### config.mk
export PLATFORM = asap7
export DESIGN_NAME = piece_spawner
export DESIGN_NICKNAME = d
export VERILOG_FILES = /design/src/rtl/piece_spawner.sv
export SDC_FILE = /design/constraint.sdc
export NUM_CORES = 1
export LEC_CHECK = 0
export ABC_AREA = 1
export BUFFER_PORTS_ARGS = -buffer_cell BUFx2_ASAP7_75t_R
export CAP_MARGIN = 25
export CORE_ASPECT_RATIO = 0.75
export CORE_MARGIN = 1.2
export CORE_UTILIZATION = 50
export CORNER = TC
export DETAILED_ROUTE_END_ITERATION = 8
export PLACE_DENSITY = 0.77
export SYNTH_ARGS = -nofsm -noshare
export SYNTH_HDL_FRONTEND = slang
export SYNTH_SLANG_ARGS = --single-unit
export TNS_END_PERCENT = 100
### constraint.sdc
# times in ps, capacitances in fF
create_clock -name clk -period 206 [get_ports clk]
set_input_delay 30.9 -clock clk [delete_from_list [all_inputs] [get_ports clk]]
set_output_delay 30.9 -clock clk [all_outputs]
set_load 1 [all_outputs]
### src/rtl/piece_spawner.sv
// rtl/piece_spawner.sv - tetromino spawner: LFSR piece pick, float mask load, game-over verdict
// Optional feature: define SPAWN_7BAG_EN for 7-bag randomisation of the preview piece.
module piece_spawner #(
  parameter logic [3:0]  SPAWN_X   = 4'd3,
  parameter logic [4:0]  SPAWN_Y   = 5'd0,
  parameter int          CHECK_LAT = 1,
  parameter logic [15:0] LFSR_SEED = 16'hACE1
) (
  input  logic        clk,
  input  logic        rst_n,
  input  logic        spawn_req,
  input  logic        restart,
  input  logic        game_over_in,
  output logic [3:0]  pos_x,
  output logic [4:0]  pos_y,
  output logic [15:0] float,
  output logic [2:0]  piece_id,
  output logic [2:0]  next_id,
  output logic        busy,
  output logic        spawn_done,
  output logic        game_over
);

  localparam logic [1:0] ST_IDLE  = 2'd0;
  localparam logic [1:0] ST_CHECK = 2'd1;
  localparam logic [1:0] ST_OVER  = 2'd2;

  localparam logic [3:0] CNT_LOAD = 4'(CHECK_LAT - 1);

  // Galois form, taps x^16+x^14+x^13+x^11, shifting right
  function automatic logic [15:0] lfsr_step(input logic [15:0] v);
    return {1'b0, v[15:1]} ^ (v[0] ? 16'hB400 : 16'h0000);
  endfunction

  function automatic logic [2:0] lfsr_pick(input logic [15:0] v);
    if (v[2:0] != 3'd7)      return v[2:0];
    else if (v[5:3] != 3'd7) return v[5:3];
    else                     return 3'd0;
  endfunction

  // Rotation-0 shapes, bit 15 = row 0 col 0
  function automatic logic [15:0] piece_mask(input logic [2:0] id);
    case (id)
      3'd0:    return 16'h0F00;
      3'd1:    return 16'h6600;
      3'd2:    return 16'h4E00;
      3'd3:    return 16'h6C00;
      3'd4:    return 16'hC600;
      3'd5:    return 16'h8E00;
      3'd6:    return 16'h2E00;
      default: return 16'h0000;
    endcase
  endfunction

  logic [1:0]  state;
  logic [3:0]  cnt;
  logic [15:0] lfsr;
  logic [2:0]  cand;
  logic [2:0]  new_next;

  assign cand = lfsr_pick(lfsr);

`ifdef SPAWN_7BAG_EN
  logic [6:0] used;
  logic [6:0] used_upd;
  logic [2:0] bag_id;
  logic [3:0] bag_idx;
  logic       bag_found;

  // First unused id at or after cand, wrapping modulo 7
  always_comb begin
    bag_id    = cand;
    bag_found = 1'b0;
    bag_idx   = 4'd0;
    for (int i = 0; i < 7; i++) begin
      bag_idx = {1'b0, cand} + 4'(i);
      if (bag_idx >= 4'd7) bag_idx = bag_idx - 4'd7;
      if (!bag_found && !used[bag_idx[2:0]]) begin
        bag_id    = bag_idx[2:0];
        bag_found = 1'b1;
      end
    end
    used_upd = used | (7'd1 << bag_id);
    if (used_upd == 7'h7F) used_upd = 7'h00;
  end

  assign new_next = bag_id;

  always_ff @(posedge clk or negedge rst_n) begin
    if (!rst_n) begin
      used <= 7'h00;
    end else if (state == ST_IDLE && spawn_req) begin
      used <= used_upd;
    end else if (state == ST_OVER && restart) begin
      used <= 7'h00;
    end
  end
`else
  assign new_next = cand;
`endif

  always_ff @(posedge clk or negedge rst_n) begin
    if (!rst_n) begin
      state      <= ST_IDLE;
      cnt        <= 4'd0;
      lfsr       <= LFSR_SEED;
      pos_x      <= SPAWN_X;
      pos_y      <= SPAWN_Y;
      float      <= 16'h0000;
      piece_id   <= 3'd0;
      next_id    <= lfsr_pick(LFSR_SEED);
      spawn_done <= 1'b0;
    end else begin
      lfsr       <= lfsr_step(lfsr);
      spawn_done <= 1'b0;
      case (state)
        ST_IDLE: begin
          if (spawn_req) begin
            piece_id <= next_id;
            float    <= piece_mask(next_id);
            pos_x    <= SPAWN_X;
            pos_y    <= SPAWN_Y;
            next_id  <= new_next;
            cnt      <= CNT_LOAD;
            state    <= ST_CHECK;
          end
        end
        ST_CHECK: begin
          if (cnt != 4'd0) begin
            cnt <= cnt - 4'd1;
          end else if (game_over_in) begin
            state <= ST_OVER;
          end else begin
            state      <= ST_IDLE;
            spawn_done <= 1'b1;
          end
        end
        ST_OVER: begin
          if (restart) state <= ST_IDLE;
        end
        default: state <= ST_IDLE;
      endcase
    end
  end

  assign busy      = (state == ST_CHECK);
  assign game_over = (state == ST_OVER);

endmodule

## Yosys cells after proc, flatten, opt, wreduce, memory -nomap -nowiden

Cells that the tools add are included.

| cells by class | value |
|---|---|
| bitwise gates (word level) | 1 |
| shift-type cells | 0 |
| magnitude comparators | 0 |
| multipliers | 0 |
| add/subtract/negate cells | 1 |
| equality and inequality tests | 14 |
| reductions and logical operators | 7 |
| div/mod/pow operators | 0 |
| muxes and demuxes | 15 |

Operator list:

| cell | number |
|---|---|
| 16-bit one-hot mux with 7 select lines | 1 |
| 16-bit 2-to-1 mux | 1 |
| 15-bit by 16-bit bitwise XOR with 16-bit output | 1 |
| 3-bit equality test, second input constant | 3 |
| 2-bit 2-to-1 mux | 4 |
| 4-bit 2-to-1 mux | 2 |
| 4-bit one-hot mux with 2 select lines | 1 |
| 3-bit by 2-bit equality test with 1-bit output, second input constant | 2 |
| 3-bit 2-to-1 mux | 2 |
| 2-bit inequality test, second input constant | 3 |
| 3-bit inequality test, second input constant | 2 |
| 2-bit one-hot mux with 3 select lines | 1 |
| 3-bit AND reduction | 2 |
| 4-bit nonzero test | 1 |
| 4-bit by 1-bit subtractor with 4-bit output, second input constant | 1 |
| 3-bit by 1-bit equality test with 1-bit output, second input constant | 1 |
| 3-bit zero test | 1 |
| 1-bit 2-to-1 mux | 3 |
| 2-bit by 1-bit equality test with 1-bit output, second input constant | 1 |
| 2-bit equality test, second input constant | 1 |
| 2-bit zero test | 1 |
| 2-bit by 1-bit inequality test with 1-bit output, second input constant | 1 |
| 2-bit AND reduction | 1 |
| 2-bit nonzero test | 1 |

| word-level totals | value |
|---|---|
| bits in writable memories | 0 |
| bits in latches | 0 |
| memories | 0 |
| register bits after elaboration | 45 |
| output and inout bits | 34 |
| ROM bits | 0 |
| input bits | 5 |
| logic and storage cells | 45 |

## Longest topological paths before layout

Gate-level depths: netlist (run 1).

| logic depth | value |
|---|---|
| depth in word-level cells | 3 |
| mapped depth | 6 |
| mapped depth without buffers | 5 |

## Worst setup path after synthesis (run 1)

No wires, ideal clock.

| timing | value |
|---|---|
| kind | reg2reg |
| start | register state[0] |
| end | register float[10] |
| cell stages (with the launch flop) | 6 |
| arrival time | 185.8 ps |
| period minus slack after synthesis | 209.0 ps |
| buffers on the path | 1 |
| library setup time | 23.2 ps |
| path slack | -3.0 ps |
| data required time | 182.8 ps |
| cells stage by stage | DFFASRHQNx1 > AND3x1 > BUFx6f > NAND2x1 > OAI21x1 > NAND2x1 |

| on the way | value |
|---|---|
| longest elaborated chain between the ends | 2 |

RTL lines:

| element | line | source |
|---|---|---|
| from (decl) | 55 | `logic [1:0] state;` |
| from (signal assigned) | 104 | `state <= ST_IDLE;` |
| from (signal assigned) | 125 | `state <= ST_CHECK;` |
| from (signal assigned) | 132 | `state <= ST_OVER;` |
| 2-bit zero test | 116 | `case (state)` |
| 2-bit AND reduction (no source line) | n/a |  |
| to (signal assigned) | 120 | `float <= piece_mask(next_id);` |
| to (decl) | 16 | `output logic [15:0] float,` |

No other way between the ends.
A chain may end at the register's enable or synchronous reset.

## Worst setup path after layout (run 1)

| timing | value |
|---|---|
| start | register state[1] |
| end | output game_over |

| on the way | value |
|---|---|
| longest elaborated chain between the ends | 1 |

RTL lines:

| element | line | source |
|---|---|---|
| 2-bit equality test | 147 | `assign game_over = (state == ST_OVER);` |
| to (decl) | 21 | `output logic game_over` |

No other way between the ends.

==> key figures, run 1 <==
Run
  – Maxcap violations: 0

Critical path
  – Crit path launch type: flip-flop
  – R2R cell count: 7
  – Worst Path Arrival: 192 ps
  – R2r startpoint: state[1]$_DFFE_PN0P_
  – Critical path launch point: state[1]$_DFFE_PN0P_
  – Critical Path End: game_over
  – Crit path max fanout: 3
  – CP endpoint kind: output pin
  – Worst reg-to-reg setup slack: -10 ps
  – Worst Path Required: 175 ps
  – Setup Crit Path Kind: flip-flop to output pin
  – R2r endpoint: cnt[2]$_DFFE_PN0P_

Timing
  – Slew headroom: 0.751
  – Final Worst Setup Slack: -16.4 ps
  – Min Clock Period, post-route: between 200 and 250 ps
  – Slew @ Worst Pin: around 80 ps
  – Final period utilization: 1.08
  – Skew final: between 5 and 6 ps
  – FMAX: around 4.5 GHz
  – Hold Vio Cnt, Final: 0
  – # setup viols final: 9
  – Final Max Slew Viols: 0
  – RSZ-0062 raised after global routing: yes

Logic synthesis
  – Yosys top cell area share: 0.519
  – Synth cell types: 25
  – Mean Syn Cell Area: 0.148 um2
  – Synth Cell Area: roughly 26 um2
  – Ys Warns: 1
  – Largest area contributor in the netlist: DFFASRHQNx1
  – Most area-consuming cells after synthesis: DFFASRHQNx1 52%, INVx1 5.5%, NAND2x1 5.3%
  – Register area share after synthesis: 0.519
  – Synth Instances: between 150 and 200
  – Register bit total from synthesis: 36

Floorplanning
  – Die Ht: 8.68 um
  – IO Pins: 39
  – Die span in x: ~11 um
  – Die ar.: 93.5 um2
  – Row cnt: 22
  – Core area: about 49 um2
  – Initial Util: 0.532

Clocking
  – Cts bufs inserted: 5
  – Root Driver: BUFx2
  – CTS tree: built
  – Clk slew on worst S/H paths: around 37 ps
  – CTS Sinks: 36
  – Clk buf depth: 2
  – H-tree levels: 2
  – Worst skew pair latency: around 53 ps

GRT
  – GRT Max-Usage Layer: M2
  – Gr usage total: 0.0581
  – Largest net degree at the start of global routing: 37
  – M2 usage: 0.124
  – First-pass GRT wire length: around 700 um
  – M4 Use GR: 0.0238
  – M3 usage: 0.112
  – Vias in the first global route: between 1500 and 2000
  – Total gr overflow: 0

Run status
  – Failing checks: negative setup slack
  – Status: finished with violations

Detailed routing
  – Routed WL per cell: 1.36 um
  – Residual DRC count: 0
  – M4 routed WL: ~37 um
  – Pre-antenna DRT Iters: 3
  – Antenna Nets Post-Route: 0
  – Initial DRC Count: 19
  – M3 wire length: 210 um
  – DR vias: between 1500 and 2000
  – Wire length on M2: ~150 um
  – Vias/cell: 5.27
  – Drt total wl: about 420 um

Placed design
  – Placer Congestion: roughly 0.54
  – DP HPWL: slightly above 300 um
  – PortBufs: 20

Finish
  – Most common cell after layout, fill and taps aside: TIEHIx1
  – Commonest cells after routing, fill and taps aside: 38 x TIEHIx1, 36 x DFFASRHQNx1, 31 x INVx1, 29 x BUFx2, 20 x BUFx3
  – Share of layout cells above drive strength 1: 0.305
  – Antenna cell count: 0
  – Nets: 270
  – Synth-to-Final Area Change: 26.9%
  – Final core occ: 0.675

Pwr
  – Worst VDD drop: between 0.008 and 0.009 V
  – Design Power: between 700 and 800 uW
  – PwrDens: around 23000 nW/um2
  – Leakage: ~0.023 uW

Worst hold path
  – Worst min path class: primary input to async pin
per-layer routing:
| metal | part of all wire | up-vias |
|---|---|---|
| M7 | 0 | - |
| M6 | 0 | 0 |
| M5 | 0.050 | 0 |
| M4 | 0.087 | 33 |
| M3 | 0.50 | 93 |
| M2 | 0.36 | 873 |
| M1 | - | 635 |
worst min-delay path by stage:
| stage | from | end | slack [ps] | depth (start not counted) |
|---|---|---|---|---|
| after floorplan | rst_n | lfsr[0]$_DFF_PN1_ | 4 | 0 |
| after global routing | rst_n | float[8]$_DFFE_PN0P_ | -0.09 | 3 |
| after global placement | lfsr[8]$_DFF_PN0_ | lfsr[7]$_DFF_PN1_ | 47 | 1 |
| after CTS | game_over_in | spawn_done$_DFF_PN0_ | 0.4 | 3 |
| final | rst_n | piece_id[1]$_DFFE_PN0P_ | 2 | 3 |
| after detailed placement | lfsr[8]$_DFF_PN0_ | lfsr[7]$_DFF_PN1_ | 48 | 1 |
cells by family (layout without fill, tap and decap cells):
logic type / after synthesis / after routing / share of synthesized area
flops: 36 / 36 / 0.519
simple gates: 44 / 44 / 0.179
other cells: 2 / 54 / 0.00333
xor+xnor: 3 / 3 / 0.0183
buf+inv: 59 / 95 / 0.140
compound gates: 34 / 34 / 0.140
where the power goes:
| group | internal (uW) | switching (uW) |
|---|---|---|
| clock network | 48.0 | 69.3 |
| registers | 200 | 25.3 |
| logic | 200 | 236 |
| total | 448 | 331 |
through the flow:
stage | setup WS (ps) | std cells | hold slack [ps] | area (um2) | TNS (ps)
after floorplan | -1.59 | 230 | 4.23 | 28.5 | -3.00
after global placement | 9.24 | 284 | 47.1 | 30.7 | 0
after detailed placement | 6.05 | 284 | 47.9 | 30.7 | 0
after CTS | -20.4 | 300 | 0.415 | 32.2 | -81.3
after global routing | -26.0 | 310 | -0.0900 | 33.3 | -164
final | -16.4 | 310 | 1.83 | 33.3 | -70.9
critical path, stage by stage (launching register included):
cell and delay [ps]:
DFFASRHQNx1 70, BUFx6f 25, BUFx12f 18, NOR2x2 9
BUFx3 17
layout make-up:
cell class	instances	area, um2
well taps	44	1.28
tie cells	54	2.36
flip-flops and latches	36	13.6
repair buffers	51	4.71
inverters	36	1.66
clock inverters	1	0.0875
fillers	270	16.1
multi-input cells	81	8.97
clock buffers	7	0.612
synthesized netlist by cell type (all sizes together):
master     number
DFFASRHQN      36
INV            36
BUF            23
NAND2          18
NOR2           16
AOI21          10
OAI21          10
AO21            9
NAND3           5
OA21            4
XOR2            3
AND3            2
OR3             2
AND2            1
OAI22           1
TIEHI           1
TIELO           1
state kept, by name, indices dropped and copies added (netlist names):
| signal | cells |
|---|---|
| cnt | 4 |
| float | 7 |
| lfsr | 16 |
| next_id | 3 |
| piece_id | 3 |
| spawn_done | 1 |
| state | 2 |
timing repair:
item	CTS	global route
setup buffers	5	9
gates resized for setup	4	4
pin swaps	5	3
setup endpoints to repair	3	14
hold buffers	3	1
hold endpoints to repair	36	1
Note: power is estimated with default switching activity, not from simulation.
==> run 2: changes to the inputs <==
REMOVE_ABC_BUFFERS = 1   (was not set)
TNS_END_PERCENT = not set   (was 100)
==> run 2 against run 1 <==
- worst hold slack better by 4.3 ps
- non-clock buffer count up 1
- register-to-register slack about the same
- the run still ends with negative setup slack unresolved
- setup slack better by 1.9 ps
- critical endpoint unchanged
- die area unchanged
- power up 2.3%
- flip-flop and latch count unchanged
- sequential power about the same
- clock power about the same
- clock skew up 0.48 ps
- core utilization up 0.15 points
- count of clock-buffer cells in the layout down 1
==> key figures, run 2 (synthesis gave the netlist of run 1 again) <==
Run status
  – Status: finished with violations
  – Failing checks: negative setup slack

Detailed routing
  – Initial DRC Count: 13
  – Pre-antenna DRT Iters: 2
  – Antenna Nets Post-Route: 0
  – Drt total wl: ~430 um
  – Routed WL per cell: approximately 1.4 um
  – Residual DRC count: 0
  – Vias/cell: between 5 and 6
  – DR vias: roughly 1700

Floorplanning
  – Die span in x: about 11 um
  – Core area: 49.4 um2
  – Initial Util: 0.532
  – Row cnt: 22
  – IO Pins: 39
  – Die Ht: between 8 and 9 um
  – Die ar.: around 93 um2

GRT
  – Vias in the first global route: around 1600
  – Total gr overflow: 0
  – Gr usage total: 0.0597
  – Largest net degree at the start of global routing: 26
  – First-pass GRT wire length: 717 um

Run
  – Maxcap violations: 0

Critical path
  – Worst Path Arrival: ~190 ps
  – Crit path launch type: flip-flop
  – Worst reg-to-reg setup slack: -11 ps
  – Setup Crit Path Kind: flip-flop to output pin
  – Worst Path Required: around 180 ps
  – CP endpoint kind: output pin
  – Crit path max fanout: 2

Timing
  – # setup viols final: 13
  – Final period utilization: 1.07
  – Setup TNS: -101 ps
  – Skew final: ~5.9 ps
  – Final Max Slew Viols: 0
  – FMAX: 4.53 GHz
  – Min Clock Period, post-route: 221 ps
  – Slew @ Worst Pin: roughly 120 ps
  – RSZ-0062 raised after global routing: yes
  – Final Worst Setup Slack: -14.5 ps
  – Slew headroom: 0.616
  – Hold Vio Cnt, Final: 0
  – Minimum hold slack: a little over 6 ps

Placed design
  – Placer Congestion: between 0.5 and 0.6
  – Placed cells: 288
  – DP HPWL: between 300 and 400 um
  – PortBufs: 20

Finish
  – Antenna cell count: 0
  – Share of layout cells above drive strength 1: 0.307
  – Flip-flop count of the largest register after layout: 16
  – Nets: about 270
  – Finished Layout Cells: 311
  – Commonest cells after routing, fill and taps aside: 38 x TIEHIx1, 36 x DFFASRHQNx1, 31 x INVx1, 26 x BUFx2, 23 x BUFx3
  – Biggest register: lfsr
  – Synth-to-Final Area Change: 27.1%
  – Most common cell after layout, fill and taps aside: TIEHIx1
  – Final core occ: 0.676
  – Largest regs: lfsr x16, float x7, cnt x4
  – Fillcell total: 276

Clocking
  – CTS tree: built
  – Clk slew on worst S/H paths: between 30 and 40 ps
  – H-tree levels: 2
  – CTS Sinks: 36
  – Worst skew pair latency: 53 ps
  – Clk buf depth: 2
  – Root Driver: BUFx2
  – Cts bufs inserted: 5

Worst hold path
  – Worst min path class: primary input to async pin

Pwr
  – Design Power: between 700 and 800 uW
  – PwrDens: ~24000 nW/um2
  – Worst VDD drop: between 0.01 and 0.015 V
  – Leakage: roughly 0.023 uW
## run 2: final timing paths
kind / startpoint / to / depth (start not counted)
worst max-delay path: state[1]$_DFFE_PN0P_ / game_over / 4
worst min-delay path: rst_n / lfsr[14]$_DFF_PN0_ / 2
worst max register to register: state[0]$_DFFE_PN0P_ / cnt[1]$_DFFE_PN0P_ / 6
worst min register to register: lfsr[8]$_DFF_PN0_ / lfsr[7]$_DFF_PN1_ / 1
max in group asynchronous: rst_n / cnt[2]$_DFFE_PN0P_ / 3
min in group clk: restart / state[1]$_DFFE_PN0P_ / 4
## run 2: where the power goes
part / internal, uW / switching, uW
registers: 200 / 24.9
clock network: 49.4 / 71.0
logic: 210 / 242
## run 2: worst max-delay path, stage by stage, from the launching register on
cell	delay, ps
DFFASRHQNx1	71
BUFx6f	25
BUFx6f	17
NOR2x2	8
BUFx3	16
## run 2: cell type report
cell class                 count  area (um2)  area share
sequential                    36        13.6       0.409
tie                           54        2.36      0.0707
inverter                      36        1.71      0.0511
tap                           44        1.28      0.0384
clock buffer                   6       0.569      0.0170
multi-input combinational     81        8.97       0.268
timing repair buffer          52        4.71       0.141
clock inverter                 2       0.160     0.00480
## run 2: per-layer routing
layer / vias to the layer above / global-route usage / share of wire / wire, um
M1: 637 / - / - / -
M2: 899 / 0.131 / 0.38 / 162
M3: 89 / 0.111 / 0.48 / 206
M4: 25 / 0.0278 / 0.095 / 41
M5: 0 / 0.0250 / 0.047 / 20
M6: 0 / 0 / 0 / 0
M7: - / 0 / 0 / 0
## run 2: per-stage QoR
stage / setup WS [ps] / cell area [um2]
CTS: -14.7 / 32.7
floorplan: -75.9 / 26.5
detailed placement: 4.05 / 30.9
global route: -22.9 / 33.4
finish: -14.5 / 33.4
global placement: 8.62 / 30.9
## run 2: what timing repair did
item / 4_1_cts / 5_1_grt
endpoints found under the hold margin: 17 / 1
endpoints found under the setup margin: 3 / 19
pin swaps: 4 / 7
setup buffers: 6 / 6
hold buffers: 3 / 1
gates resized for setup: 13 / 6
